<file path="config.mk">
export PLATFORM = asap7
export DESIGN_NAME = dmem_arbiter_flat
export DESIGN_NICKNAME = d
export VERILOG_FILES = /design/src/rtl/dmem_pkg.sv /design/src/rtl/dmem_arbiter_if.sv /design/src/rtl/dmem_lane_fmt.sv /design/src/rtl/dmem_arbiter.sv /design/src/flat_wrapper.sv
export SDC_FILE = /design/constraint.sdc
export NUM_CORES = 1
export LEC_CHECK = 0
export ABC_AREA = 1
export CORE_MARGIN = 2
export CORE_UTILIZATION = 34
export CORNER = WC
export CTS_BUF_LIST = BUFx4_ASAP7_75t_R BUFx8_ASAP7_75t_R
export DETAILED_ROUTE_END_ITERATION = 10
export DONT_BUFFER_PORTS = 1
export SLEW_MARGIN = 5
export SYNTH_ARGS = -nofsm -noshare
export SYNTH_HDL_FRONTEND = slang
export SYNTH_SLANG_ARGS = --single-unit
</file>
<file path="constraint.sdc">
# times in ps, capacitances in fF
create_clock -name clk -period 785 [get_ports clk]
set_clock_uncertainty 10 [all_clocks]
set_input_delay 78.5 -clock clk [delete_from_list [all_inputs] [get_ports clk]]
set_output_delay 78.5 -clock clk [all_outputs]
set_load 1 [all_outputs]
</file>
<file path="src/rtl/dmem_pkg.sv">
// Shared definitions for the data-memory arbiter: FSM state type, RISC-V
// funct3 access-size encodings and the lane formatting helpers used by
// dmem_lane_fmt.
package dmem_pkg;

    typedef enum logic [1:0] {
        ST_IDLE,
        ST_ISSUE,
        ST_WAIT,
        ST_RESP
    } state_e;

    localparam logic [2:0] SZ_B  = 3'b000;
    localparam logic [2:0] SZ_H  = 3'b001;
    localparam logic [2:0] SZ_W  = 3'b010;
    localparam logic [2:0] SZ_BU = 3'b100;
    localparam logic [2:0] SZ_HU = 3'b101;

    // Byte enables for an access of the given size at byte offset off.
    function automatic logic [3:0] be_gen(input logic [2:0] size, input logic [1:0] off);
        logic [3:0] be;
        case (size)
            SZ_B, SZ_BU: be = 4'b0001 << off;
            SZ_H, SZ_HU: be = 4'b0011 << off;
            SZ_W:        be = 4'b1111;
            default:     be = '0;
        endcase
        return be;
    endfunction

    // Replicate right-justified store data across all lanes so the enabled
    // lanes carry the right bytes whatever the offset.
    function automatic logic [31:0] wdata_rep(input logic [2:0] size, input logic [31:0] wdata);
        logic [31:0] rep;
        case (size)
            SZ_B, SZ_BU: rep = {4{wdata[7:0]}};
            SZ_H, SZ_HU: rep = {2{wdata[15:0]}};
            SZ_W:        rep = wdata;
            default:     rep = '0;
        endcase
        return rep;
    endfunction

    // Align the addressed bytes to bit 0 and sign/zero extend.
    function automatic logic [31:0] load_ext(input logic [2:0] size, input logic [1:0] off,
                                             input logic [31:0] rdata);
        logic [31:0] sh;
        logic [31:0] ext;
        sh = rdata >> {off, 3'b000};
        case (size)
            SZ_B:    ext = {{24{sh[7]}}, sh[7:0]};
            SZ_BU:   ext = {24'h0, sh[7:0]};
            SZ_H:    ext = {{16{sh[15]}}, sh[15:0]};
            SZ_HU:   ext = {16'h0, sh[15:0]};
            SZ_W:    ext = sh;
            default: ext = '0;
        endcase
        return ext;
    endfunction

endpackage

</file>
<file path="src/rtl/dmem_arbiter_if.sv">
// Requester-side bus of the data-memory arbiter: request handshake
// (valid/ready with we/addr/size/wdata) and the one-cycle response
// (rsp_valid/rsp_rdata/rsp_err). master = requester, slave = arbiter.
interface dmem_arbiter_if #(
    parameter int ADDR_W = 32
);
    logic              valid;
    logic              ready;
    logic              we;
    logic [ADDR_W-1:0] addr;
    logic [2:0]        size;
    logic [31:0]       wdata;
    logic              rsp_valid;
    logic [31:0]       rsp_rdata;
    logic              rsp_err;

    modport master (
        output valid, we, addr, size, wdata,
        input  ready, rsp_valid, rsp_rdata, rsp_err
    );

    modport slave (
        input  valid, we, addr, size, wdata,
        output ready, rsp_valid, rsp_rdata, rsp_err
    );
endinterface

</file>
<file path="src/rtl/dmem_lane_fmt.sv">
// Combinational lane formatter.
//   in : we, off (addr[1:0]), size (funct3), wdata, rdata (raw memory word)
//   out: be, wdata_fmt (lane-replicated), rdata_ext (extended load), err
module dmem_lane_fmt
    import dmem_pkg::*;
(
    input  logic        we,
    input  logic [1:0]  off,
    input  logic [2:0]  size,
    input  logic [31:0] wdata,
    input  logic [31:0] rdata,
    output logic [3:0]  be,
    output logic [31:0] wdata_fmt,
    output logic [31:0] rdata_ext,
    output logic        err
);
    logic bad_size;
    logic bad_store;
    logic misaligned;

    assign be        = be_gen(size, off);
    assign wdata_fmt = wdata_rep(size, wdata);
    assign rdata_ext = load_ext(size, off, rdata);

    assign bad_size   = (size == 3'b011) || (size[2:1] == 2'b11);
    assign bad_store  = we && ((size[2:1] == 2'b11) || (size == SZ_BU));
    assign misaligned = (((size == SZ_H) || (size == SZ_HU)) && off[0])
                      || ((size == SZ_W) && (off != 2'b00));
    assign err        = bad_size || bad_store || misaligned;
endmodule

</file>
<file path="src/rtl/dmem_arbiter.sv">
// Two-port data-memory arbiter. Round-robin grant between r0 and r1,
// RISC-V B/H/W access formatting onto a word-wide synchronous-read memory,
// and extended load data returned on the granted port.
//   clk, rst_n        : clock, asynchronous active-low reset
//   r0, r1            : requester buses (slave side)
//   mem_en/we/be/addr/wdata : memory cycle, driven only in ISSUE
//   mem_rdata         : read data, valid the cycle after a read strobe
module dmem_arbiter
    import dmem_pkg::*;
#(
    parameter int ADDR_W = 32,
    parameter int DATA_W = 32
) (
    input  logic              clk,
    input  logic              rst_n,
    dmem_arbiter_if.slave     r0,
    dmem_arbiter_if.slave     r1,
    output logic              mem_en,
    output logic              mem_we,
    output logic [3:0]        mem_be,
    output logic [ADDR_W-1:0] mem_addr,
    output logic [DATA_W-1:0] mem_wdata,
    input  logic [DATA_W-1:0] mem_rdata
);
    state_e            state_q, state_d;
    logic              ptr_q, ptr_d;
    logic              gnt_q, gnt_d;
    logic              we_q, we_d;
    logic              err_q, err_d;
    logic [ADDR_W-1:0] addr_q, addr_d;
    logic [2:0]        size_q, size_d;
    logic [31:0]       wdata_q, wdata_d;
    logic [31:0]       rdata_q, rdata_d;

    logic              any_valid, pick, accept;
    logic [3:0]        fmt_be;
    logic [31:0]       fmt_wdata, fmt_rdata;
    logic              fmt_err;
    logic              rsp_v, rsp_e;
    logic [31:0]       rsp_d;

    assign any_valid = r0.valid | r1.valid;
    // On a tie the pointer decides; otherwise the only valid port wins.
    assign pick      = (r0.valid & r1.valid) ? ptr_q : r1.valid;
    assign accept    = (state_q == ST_IDLE) & any_valid;

    // The formatter sees the request as it will be latched, so the error
    // verdict is already available in the accept cycle; outside IDLE these
    // equal the held request.
    always_comb begin
        we_d    = we_q;
        addr_d  = addr_q;
        size_d  = size_q;
        wdata_d = wdata_q;
        if (accept) begin
            we_d    = pick ? r1.we    : r0.we;
            addr_d  = pick ? r1.addr  : r0.addr;
            size_d  = pick ? r1.size  : r0.size;
            wdata_d = pick ? r1.wdata : r0.wdata;
        end
    end

    dmem_lane_fmt u_fmt (
        .we        (we_d),
        .off       (addr_d[1:0]),
        .size      (size_d),
        .wdata     (wdata_d),
        .rdata     (rdata_q),
        .be        (fmt_be),
        .wdata_fmt (fmt_wdata),
        .rdata_ext (fmt_rdata),
        .err       (fmt_err)
    );

    always_comb begin
        state_d   = state_q;
        ptr_d     = ptr_q;
        gnt_d     = gnt_q;
        err_d     = err_q;
        rdata_d   = rdata_q;
        mem_en    = 1'b0;
        mem_we    = 1'b0;
        mem_be    = '0;
        mem_addr  = '0;
        mem_wdata = '0;
        rsp_v     = 1'b0;
        rsp_e     = 1'b0;
        rsp_d     = '0;
        case (state_q)
            ST_IDLE: begin
                if (accept) begin
                    gnt_d   = pick;
                    ptr_d   = ~pick;
                    err_d   = fmt_err;
                    state_d = fmt_err ? ST_RESP : ST_ISSUE;
                end
            end
            ST_ISSUE: begin
                mem_en    = 1'b1;
                mem_we    = we_q;
                mem_be    = fmt_be;
                mem_addr  = {addr_q[ADDR_W-1:2], 2'b00};
                mem_wdata = we_q ? fmt_wdata : '0;
                state_d   = we_q ? ST_RESP : ST_WAIT;
            end
            ST_WAIT: begin
                rdata_d = mem_rdata;
                state_d = ST_RESP;
            end
            ST_RESP: begin
                rsp_v   = 1'b1;
                rsp_e   = err_q;
                rsp_d   = (err_q || we_q) ? '0 : fmt_rdata;
                state_d = ST_IDLE;
            end
            default: state_d = ST_IDLE;
        endcase
    end

    // rst_n gating keeps ready low while reset is held even if a requester
    // is already presenting a request.
    assign r0.ready     = rst_n & accept & ~pick;
    assign r1.ready     = rst_n & accept & pick;
    assign r0.rsp_valid = rsp_v & ~gnt_q;
    assign r1.rsp_valid = rsp_v & gnt_q;
    assign r0.rsp_err   = rsp_e & ~gnt_q;
    assign r1.rsp_err   = rsp_e & gnt_q;
    assign r0.rsp_rdata = gnt_q ? '0 : rsp_d;
    assign r1.rsp_rdata = gnt_q ? rsp_d : '0;

    always_ff @(posedge clk or negedge rst_n) begin
        if (!rst_n) begin
            state_q <= ST_IDLE;
            ptr_q   <= 1'b0;
            gnt_q   <= 1'b0;
            we_q    <= 1'b0;
            err_q   <= 1'b0;
            addr_q  <= '0;
            size_q  <= '0;
            wdata_q <= '0;
            rdata_q <= '0;
        end else begin
            state_q <= state_d;
            ptr_q   <= ptr_d;
            gnt_q   <= gnt_d;
            we_q    <= we_d;
            err_q   <= err_d;
            addr_q  <= addr_d;
            size_q  <= size_d;
            wdata_q <= wdata_d;
            rdata_q <= rdata_d;
        end
    end
endmodule

</file>
<file path="src/flat_wrapper.sv">
// flat-port wrapper written by rule: the top's interface ports become plain ports
module dmem_arbiter_flat import dmem_pkg::*;
#(
    parameter int ADDR_W = 32,
    parameter int DATA_W = 32
)
  (clk, rst_n, mem_en, mem_we, mem_be, mem_addr, mem_wdata, mem_rdata, r0_valid, r0_we, r0_addr, r0_size, r0_wdata, r0_ready, r0_rsp_valid, r0_rsp_rdata, r0_rsp_err, r1_valid, r1_we, r1_addr, r1_size, r1_wdata, r1_ready, r1_rsp_valid, r1_rsp_rdata, r1_rsp_err);
  dmem_arbiter_if #(.ADDR_W(ADDR_W)) r0_i ();
  dmem_arbiter_if #(.ADDR_W(ADDR_W)) r1_i ();
  input  logic clk;
  input  logic rst_n;
  output logic mem_en;
  output logic mem_we;
  output logic [3:0] mem_be;
  output logic [ADDR_W-1:0] mem_addr;
  output logic [DATA_W-1:0] mem_wdata;
  input  logic [DATA_W-1:0] mem_rdata;
  input wire logic [$bits(r0_i.valid)-1:0] r0_valid;
  input wire logic [$bits(r0_i.we)-1:0] r0_we;
  input wire logic [$bits(r0_i.addr)-1:0] r0_addr;
  input wire logic [$bits(r0_i.size)-1:0] r0_size;
  input wire logic [$bits(r0_i.wdata)-1:0] r0_wdata;
  output wire logic [$bits(r0_i.ready)-1:0] r0_ready;
  output wire logic [$bits(r0_i.rsp_valid)-1:0] r0_rsp_valid;
  output wire logic [$bits(r0_i.rsp_rdata)-1:0] r0_rsp_rdata;
  output wire logic [$bits(r0_i.rsp_err)-1:0] r0_rsp_err;
  input wire logic [$bits(r1_i.valid)-1:0] r1_valid;
  input wire logic [$bits(r1_i.we)-1:0] r1_we;
  input wire logic [$bits(r1_i.addr)-1:0] r1_addr;
  input wire logic [$bits(r1_i.size)-1:0] r1_size;
  input wire logic [$bits(r1_i.wdata)-1:0] r1_wdata;
  output wire logic [$bits(r1_i.ready)-1:0] r1_ready;
  output wire logic [$bits(r1_i.rsp_valid)-1:0] r1_rsp_valid;
  output wire logic [$bits(r1_i.rsp_rdata)-1:0] r1_rsp_rdata;
  output wire logic [$bits(r1_i.rsp_err)-1:0] r1_rsp_err;
  assign r0_i.valid = r0_valid;
  assign r0_i.we = r0_we;
  assign r0_i.addr = r0_addr;
  assign r0_i.size = r0_size;
  assign r0_i.wdata = r0_wdata;
  assign r0_ready = r0_i.ready;
  assign r0_rsp_valid = r0_i.rsp_valid;
  assign r0_rsp_rdata = r0_i.rsp_rdata;
  assign r0_rsp_err = r0_i.rsp_err;
  assign r1_i.valid = r1_valid;
  assign r1_i.we = r1_we;
  assign r1_i.addr = r1_addr;
  assign r1_i.size = r1_size;
  assign r1_i.wdata = r1_wdata;
  assign r1_ready = r1_i.ready;
  assign r1_rsp_valid = r1_i.rsp_valid;
  assign r1_rsp_rdata = r1_i.rsp_rdata;
  assign r1_rsp_err = r1_i.rsp_err;
  dmem_arbiter #(.ADDR_W(ADDR_W), .DATA_W(DATA_W)) u_core (.clk(clk), .rst_n(rst_n), .r0(r0_i), .r1(r1_i), .mem_en(mem_en), .mem_we(mem_we), .mem_be(mem_be), .mem_addr(mem_addr), .mem_wdata(mem_wdata), .mem_rdata(mem_rdata));
endmodule
</file>
==> results of run 1 <==
## repair_timing
action	in CTS	in global routing
gates cloned	1	0
pin swaps	3	5
setup buffers	15	13
hold buffers	205	23
hold endpoints to repair	203	23
endpoints found under the setup margin	96	87
## cells by family (layout without fill, tap and decap cells)
group / count (synthesis) / count (layout)
simple gates: 332 / 333
flops: 105 / 105
other cells: 2 / 107
buf+inv: 138 / 343
compound gates: 241 / 241
## final timing paths
path | start | to | slack (ps) | cells past startpoint
hold reg to reg | u_core.err_q | u_core.err_q | 78 | 1
hold / removal | rst_n | u_core.rdata_q[30] | -1 | 2
max in group asynchronous | rst_n | u_core.addr_q[14] | 664 | 2
setup / recovery | u_core.state_q[1] | mem_wdata[15] | 21 | 9
setup reg to reg | u_core.state_q[1] | u_core.state_q[1] | 160 | 14
min in group clk | r1_wdata[18] | u_core.wdata_q[18] | 7 | 2
## cell usage in the layout (no fill, tap or decap), types with 10 or more instances in the layout
master	count
NOR2x1	166
DFFASRHQNx1	105
AO221x1	62
BUFx3	14
NAND2x1	50
BUFx2	264
TIEHIx1	105
AND3x1	23
OAI21x1	53
BUFx4	10
AOI21x1	46
AOI211x1	17
OA21x2	21
INVx1	35
AND2x2	37
NOR3x1	11
AO21x1	38
## power by group through the flow
stage               sequential, W  combinational [W]  clock [W]
floorplan                0.000261           0.000518          0
global placement         0.000267           0.000547          0
detailed placement       0.000267           0.000550          0
CTS                      0.000263           0.000648  0.0000733
global route             0.000267           0.000697  0.0000768
finish                   0.000263           0.000663  0.0000712
## state kept, by name (all words and copies together), names as in the netlist
register / count
u_core.state_q: 2
u_core.err_q: 1
u_core.gnt_q: 1
u_core.rdata_q: 32
u_core.addr_q: 32
u_core.we_q: 1
u_core.ptr_q: 1
u_core.size_q: 3
u_core.wdata_q: 32
## cells in the mapped netlist (11+ instances only)
cell type	n
AOI21x1	46
INVx1	38
NAND2x1	50
AND3x1	24
DFFASRHQNx1	105
NOR2x1	168
BUFx2	83
OA21x2	21
OAI21x1	53
AO21x1	38
AO221x1	62
AOI211x1	17
NOR3x1	11
AND2x2	38
## routing by layer
metal  share of wire (%)  vias up  track usage (%)
M3                    45      786            16.57
M4                    13      165            3.813
M5                   5.9        0            2.890
M2                    36     4984            18.78
M7                     0        -                0
M6                     0        0                0
M1                     -     3277                -
## worst max-delay path, cell delays in order (launching register included)
cell	delay, ps
DFFASRHQNx1	114
NAND2x2	40
NOR2x2	34
BUFx3	36
AND2x4	45
BUFx3	75
AO221x1	87
AND2x2	44
AO21x1	34
AND2x2	31
## stage by stage
stage / setup slack, ps / cells
after floorplan: 135.1 / 923
after global placement: 32.70 / 988
after detailed placement: 21.33 / 988
after CTS: 0.9073 / 1225
after global routing: 1.183 / 1261
final: 21.47 / 1261
## layout make-up
cell class                      count  share of cell area [%]
Clock buffer                       11                  0.8818
Clock inverter                      5                  0.8711
Tap cell                          132                   2.839
Timing Repair Buffer              286                   15.96
Inverter                           41                   1.409
Tie cell                          107                   3.452
Multi-Input combinational cell    574                   45.23
Sequential cell                   105                   29.36
==> results.cfg, run 1 <==
[routing]
m3_length_um = 1633
wl_m2_um = 1289
post-route-drc-count = 0
drt_iter0_drc = 252
via_count = 9212
viasPerCell = 7.305
m4_wirelength_um = 477
ant_nets = 0
wl_um = 3612
drt-wirelength-per-cell_um = 2.864
drt_pass1_iterations = 4

[sta]
fin_worst_hold_slack_ps = -1.035
setup_tns_ps = 0
setup_violations = 0
min_period_over_period_pct = 97.27
rsz0062_at_grt = no
fin_crit_ps = 763.5
worstMarginPinSlew_ps = 275.0
slew_headroom_pct = 14.05
fmax_ghz = 1.310
maxSlewViolCount = 0
hold_violations = 1

[synthesis]
syn-instance-count = 818
synth_comb_area_leader = simple AND/OR/NAND/NOR gates
syn_area_um2 = 110.3
synth_ff_type = DFFASRHQNx1
avgSynthCellArea_um2 = 0.1348
synth_compound_area_share_pct = 26.85
yosys.area_share.adder_pct = 0
yosysSeqAreaShare_pct = 36.09
synth-seq-cells = 105
synth_top_cell_by_area = DFFASRHQNx1
ys_async_sr_fraction_pct = 100.0
yosysWarningCount = 1
synthSimpleGateAreaFrac_pct = 28.42
yosys.cell_types.count = 29
synth_top_area_share_pct = 36.09
synth_area_leaders = DFFASRHQNx1 (36%), NOR2x1 (13%), AO221x1 (8.2%)
synthXorXnorAreaFrac_pct = 0

[clock_tree]
clockBufferDepth = 2
cts_buffers = 9
htree_levels = 3
cts_tree = built
clock-sinks = 105
clk_pin_slew_worst_paths_ps = 50
clk_latency_ps = 103
cts-root-buf = BUFx4

[die]
die_area_um2 = 484.5
core_area_um2 = 319.5
fp-row-count = 66
io_pins = 312
die_w_um = 22.01
initial_utilization_pct = 34.52
die_y_um = 22.01

[power_and_ir_drop]
switching_power_w = 0.0004734
swShare_pct = 47.45
max-vdd-ir-drop_v = 0.002023
p_per_area_nw_per_um2 = 7360
p_comb_share_pct = 66.5
power_frac_seq_pct = 26.4
clkPwrFrac_pct = 7.1
p_int_w = 0.0005232
power_leakage_nw = 1246
total_power_w = 0.0009978

[placed_design]
place_area_um2 = 113.6
dp_hpwl_um = 2708
portBuffers = 0
gp_routability_congestion = 0.5800

[final_layout]
n_fill_cell = 1598
n_antenna_cell = 0
fin_area_um2 = 135.6
regArea_um2 = 39.80
multi_input_area_um2 = 61.32
utilization_pct = 42.44
final_net_count = 1296
final_layout_size_suffix_gt1_share_pct = 34.37
area_delta_synth_final_pct = 22.92

[worst_setup_path]
worstPathMaxFanout = 50
critPathCaptureType = output port
crit_arrival_ps = 675
crit_type = register to output port
cp-start-kind = register
cp.required_ps = 697

[global_routing]
grt_max_degree = 106
grt-ovfl-total = 0
grt_pass1_wl_um = 5157
grt_usage_pct = 8.583
first_global_vias = 8126

[flow_run]
drv_cap = 0

[worst_hold_path]
hold_class = primary input to asynchronous set/reset pin

[status]
status = finished with violations
violations = hold timing
Note: power is estimated with default switching activity, not from simulation.
==> run 2, diff against run 1 <==
--- a/config.mk
+++ b/config.mk
@@ -9,7 +9,7 @@
 export CORE_MARGIN = 2
 export CORE_UTILIZATION = 34
 export CORNER = WC
-export CTS_BUF_LIST = BUFx4_ASAP7_75t_R BUFx8_ASAP7_75t_R
+export CTS_BUF_LIST = BUFx4_ASAP7_75t_R
 export DETAILED_ROUTE_END_ITERATION = 10
 export DONT_BUFFER_PORTS = 1
 export SLEW_MARGIN = 5
==> run 2 against run 1 <==
Against the previous run: the run still ends with hold timing unresolved; worst setup slack better by 6.5 ps; clock-buffer cell count is 1 lower; global-route usage stayed put; core utilization hardly changed; critical endpoint is now r0_rsp_rdata[21].
==> results.cfg, run 2 (synthesis results as in run 1) <==
[die]
initial_utilization_pct = 34.52
core_area_um2 = 319.5
die_w_um = 22.01
die_y_um = 22.01
io_pins = 312
die_area_um2 = 484.5
fp-row-count = 66

[routing]
drt_pass1_iterations = 4
drt-wirelength-per-cell_um = 2.854
wl_um = 3604
drt_iter0_drc = 218
via_count = 9124
post-route-drc-count = 0
viasPerCell = 7.224
ant_nets = 0

[placed_design]
place_area_um2 = 113.6
dp_hpwl_um = 2708
pre_cts_slack_ps = 21.33
portBuffers = 0
gp_routability_congestion = 0.5800

[worst_setup_path]
crit_path_cell_trace = NAND2x2 > BUFx6f > NOR2x2 > OAI21x1 > NAND2x1 > BUFx6f > NAND2x1 > OAI21x1 > NOR3x1 > OAI21x1 > NOR2x1
critPathCaptureType = output port
cp_common_cell = OAI21x1
path_buf_inv = 2
r2r-end = u_core.state_q[1]
r2r_start = u_core.state_q[1]
critPathSlowestCell = DFFASRHQNx1
reg2reg_setup_slack_ps = 161
crit_type = register to output port
worstPathMaxFanout = 36
cp_top_family = simple AND/OR/NAND/NOR gates
startpoint = u_core.state_q[0]
slowest_delay_ps = 108
cp-start-kind = register
r2r_cells = 14
cp.required_ps = 697
cp_num_cells = 11
crit_arrival_ps = 669

[final_layout]
layout_commonest_cell = BUFx2
reg.largest.list = u_core.addr_q x32, u_core.rdata_q x32, u_core.wdata_q x32
fin_area_um2 = 135.6
n_fill_cell = 1599
area_delta_synth_final_pct = 22.95
mostFrequentLayoutCells = BUFx2 (266), NOR2x1 (166), DFFASRHQNx1 (105), TIEHIx1 (105), AO221x1 (62)
final_layout_size_suffix_gt1_share_pct = 34.48
n_antenna_cell = 0
final_net_count = 1298

[clock_tree]
cts_tree = built
clk_pin_slew_worst_paths_ps = 50
cts-root-buf = BUFx4
clock-sinks = 105
cts_buffers = 9
clockBufferDepth = 2
htree_levels = 3
clk_latency_ps = 102

[sta]
setup_violations = 0
fin_worst_hold_slack_ps = -2.405
setup_tns_ps = 0
worst_slack_ps = 27.95
slew_headroom_pct = 14.63
maxSlewViolCount = 0
fin_crit_ps = 757.1
min_period_over_period_pct = 96.44
fmax_ghz = 1.321
rsz0062_at_grt = no
hold_violations = 2
worstMarginPinSlew_ps = 273.2

[power_and_ir_drop]
p_per_area_nw_per_um2 = 7337
power_leakage_nw = 1245
max-vdd-ir-drop_v = 0.002022

[global_routing]
first_global_vias = 8120
grt_usage_pct = 8.583
grt_pass1_wl_um = 5157
grt_max_degree = 106
grt-ovfl-total = 0

[status]
violations = hold timing
status = finished with violations

[flow_run]
drv_cap = 0

[worst_hold_path]
hold_class = primary input to asynchronous set/reset pin
run 2: report_power, final:
group	switching (W)	internal, W
registers	0.0000439	0.000219
logic	0.000384	0.000279
clock network	0.0000458	0.0000222
total	0.000474	0.000520
run 2: area by class of cell:
| type | count | area (um^2) | area share, % |
|---|---|---|---|
| sequential | 105 | 39.80 | 29.35 |
| tie | 107 | 4.680 | 3.451 |
| tap | 132 | 3.849 | 2.838 |
| clock inverter | 6 | 1.239 | 0.9139 |
| inverter | 41 | 1.910 | 1.408 |
| timing repair buffer | 288 | 21.78 | 16.06 |
| multi-input combinational | 574 | 61.32 | 45.22 |
| clock buffer | 10 | 1.021 | 0.7526 |
run 2: worst max path at each step:
stage | slack [ps] | endpoint
floorplan | 135 | r0_rsp_rdata[21]
global placement | 33 | mem_wdata[23]
detailed placement | 21 | mem_wdata[23]
CTS | 0.9 | r0_rsp_rdata[6]
global route | 1 | r0_rsp_rdata[21]
finish | 28 | r0_rsp_rdata[21]
run 2: metal layers:
layer  routed length (um)  GRT usage [%]
M2                   1273          18.79
M3                   1632          16.56
M4                    484          3.813
M5                    214          2.890
M6                      0              0
M7                      0              0
run 2: metrics by stage:
step / total power [W] / hold WS (ps) / cells / util [%]
3_5_place_dp: 0.0008170 / 45.79 / 988 / 35.56
3_3_place_gp: 0.0008140 / 45.62 / 988 / 35.56
2_1_floorplan: 0.0007796 / 40.25 / 923 / -
5_1_grt: 0.001038 / 0.5346 / 1263 / 42.45
6_report: 0.0009949 / -2.405 / 1263 / 42.45
4_1_cts: 0.0009805 / -5.621 / 1225 / 41.46
run 2: repair_timing:
| item | CTS | global route |
|---|---|---|
| hold buffers | 205 | 25 |
| setup buffers | 15 | 13 |
| pin swaps | 3 | 5 |
| hold endpoints to repair | 203 | 25 |
| setup endpoints to repair | 96 | 87 |
| gates cloned | 1 | 0 |
==> run 3, diff against run 2 <==
==> constraint.sdc (replaced) <==
# times in ps, capacitances in fF
create_clock -name clk -period 900 [get_ports clk]
set_clock_uncertainty 10 [all_clocks]
set_input_delay 90 -clock clk [delete_from_list [all_inputs] [get_ports clk]]
set_output_delay 90 -clock clk [all_outputs]
set_load 1 [all_outputs]
==> run 3 against run 2 <==
Against the previous run: the run now ends clean; sequential share of layout area grew 1.2 points; core utilization shrank 1.6 points; routed wire length grew 0.19%; global-route usage barely moved; die area did not move; critical path depth down 3; clock-buffer cell count shrank 1; final cell count decreased by 5.5%; combinational power shrank 17%; critical endpoint is now mem_wdata[9].
==> results.cfg, run 3 (synthesis results as in run 1) <==
[sta]
min_period_over_period_pct = 95.71
fmax_ghz = 1.161
maxSlewViolCount = 0
setup_violations = 0
setup_tns_ps = 0
worstMarginPinSlew_ps = 264.1
hold_violations = 0
fin_crit_ps = 861.4
slew_headroom_pct = 17.47
fin_worst_hold_slack_ps = 6.157

[clock_tree]
clockBufferDepth = 2
clk_latency_ps = 103
cts-root-buf = BUFx4
htree_levels = 3
cts_buffers = 9
clock-sinks = 105
cts_tree = built
clk_pin_slew_worst_paths_ps = 54

[die]
io_pins = 312
die_area_um2 = 484.5
die_y_um = 22.01
initial_utilization_pct = 34.52
fp-row-count = 66
core_area_um2 = 319.5
die_w_um = 22.01

[routing]
m4_wirelength_um = 485
drt_iter0_drc = 206
routed.top_layer = M5
post-route-drc-count = 0
wl_um = 3611
via_count = 8884
ant_nets = 0
drt-wirelength-per-cell_um = 3.027
drt_pass1_iterations = 5
viasPerCell = 7.447
wl_m2_um = 1267
m3_length_um = 1621

[power_and_ir_drop]
p_int_w = 0.0004363
switching_power_w = 0.0004089
p_per_area_nw_per_um2 = 6493
max-vdd-ir-drop_v = 0.001946
p_comb_share_pct = 65.4
total_power_w = 0.0008464
power_leakage_nw = 1147
clkPwrFrac_pct = 7.2
swShare_pct = 48.31
power_frac_seq_pct = 27.4

[global_routing]
grt_max_degree = 106
grt-ovfl-total = 0
grt_usage_pct = 8.605
grt_pass1_wl_um = 5114
first_global_vias = 7883

[final_layout]
area_delta_synth_final_pct = 18.18
n_fill_cell = 1608
reg.largest.list = u_core.addr_q x32, u_core.rdata_q x32, u_core.wdata_q x32
final_net_count = 1228
layout_commonest_cell = BUFx2
n_antenna_cell = 0
final_layout_size_suffix_gt1_share_pct = 30.07
mostFrequentLayoutCells = BUFx2 (210), NOR2x1 (167), DFFASRHQNx1 (105), TIEHIx1 (105), AO221x1 (62)

[worst_setup_path]
cp-start-kind = register
cp_top_family = simple AND/OR/NAND/NOR gates
r2r_start = u_core.ptr_q
r2r-end = u_core.state_q[1]
cp_common_cell = AND2x2
worstPathMaxFanout = 50
cp.required_ps = 800
crit_arrival_ps = 761
reg2reg_setup_slack_ps = 240
crit_path_cell_trace = NAND2x2 > NOR2x2 > AND2x4 > BUFx2 > AO221x1 > AND2x2 > AO21x1 > AND2x2
r2r_cells = 11
slowest_delay_ps = 129
crit_type = register to output port
path_buf_inv = 1
critPathSlowestCell = BUFx2
critPathCaptureType = output port

[worst_hold_path]
whs_endpoint = u_core.we_q
hold_depth = 4
hold_class = primary input to register
hp-start = r1_we

[placed_design]
gp_routability_congestion = 0.5821
dp_hpwl_um = 2725
portBuffers = 0

[status]
status = completed

[flow_run]
drv_cap = 0
[run 3: changes by cell type in the layout (fill, tap and decap cells not counted), sizes merged]
cell / previous run / this run
NOR2: 175 / 174
CKINVDC: 3 / 4
BUF: 298 / 228
[run 3: timing repair]
| item | CTS | global route |
|---|---|---|
| setup buffers | 0 | 12 |
| gates cloned | 0 | 0 |
| setup endpoints to repair | 69 | 67 |
| hold buffers | 176 | 15 |
| pin swaps | 0 | 3 |
| endpoints found under the hold margin | 200 | 15 |
[run 3: per-stage QoR]
step                      instances  instance area (um^2)  utilization, %  setup WS [ps]
after global routing           1193                 130.3           40.80        -0.5685
after global placement          974                 112.5           35.22          91.99
after floorplan                 923                 114.9               -          238.6
final                          1193                 130.3           40.80          38.60
after CTS                      1166                 128.1           40.11          2.097
after detailed placement        974                 112.5           35.22          76.12
[run 3: layer usage]
layer / track usage (%) / vias up
M7: 0 / -
M6: 0 / 0
M5: 3.336 / 0
M4: 4.045 / 187
M3: 16.37 / 775
M2: 18.52 / 4782
M1: - / 3140
[run 3: worst max-delay path by stage]
stage               cells past startpoint         startpoint          endpoint
global placement                        9  u_core.state_q[1]  r0_rsp_rdata[14]
global route                            9  u_core.state_q[1]  r1_rsp_rdata[13]
floorplan                              12       u_core.ptr_q  r0_rsp_rdata[21]
detailed placement                      9  u_core.state_q[1]  r1_rsp_rdata[14]
CTS                                    10  u_core.state_q[1]     mem_wdata[23]
finish                                  8  u_core.state_q[1]      mem_wdata[9]
[run 3: cell type report]
type                       instances  area (um^2)  share of cell area [%]
tie                              107        4.680                   3.591
tap                              132        3.849                   2.953
clock inverter                     7        1.604                   1.230
sequential                       105        39.80                   30.54
multi-input combinational        573        61.13                   46.90
clock buffer                       9       0.9185                  0.7047
timing repair buffer             219        16.45                   12.62
inverter                          41        1.910                   1.465
[run 3: power by group through the flow]
stage / Combinational, W / Sequential (W) / Clock (W)
floorplan: 0.000452 / 0.000228 / 0
global placement: 0.000473 / 0.000235 / 0
detailed placement: 0.000474 / 0.000235 / 0
CTS: 0.000542 / 0.000232 / 0.0000626
global route: 0.000584 / 0.000236 / 0.0000653
finish: 0.000553 / 0.000232 / 0.0000609
[run 3: worst register-to-register path, stage by stage (launching register included)]
cell and delay [ps]:
DFFASRHQNx1 123, NAND2x2 57, NAND2x2 50, NOR2x2 73, AOI21x1 40, NAND2x2 77
NAND2x2 46, BUFx6f 46, BUFx2 37, AOI21x1 20, OAI21x1 27, AOI21x1 26
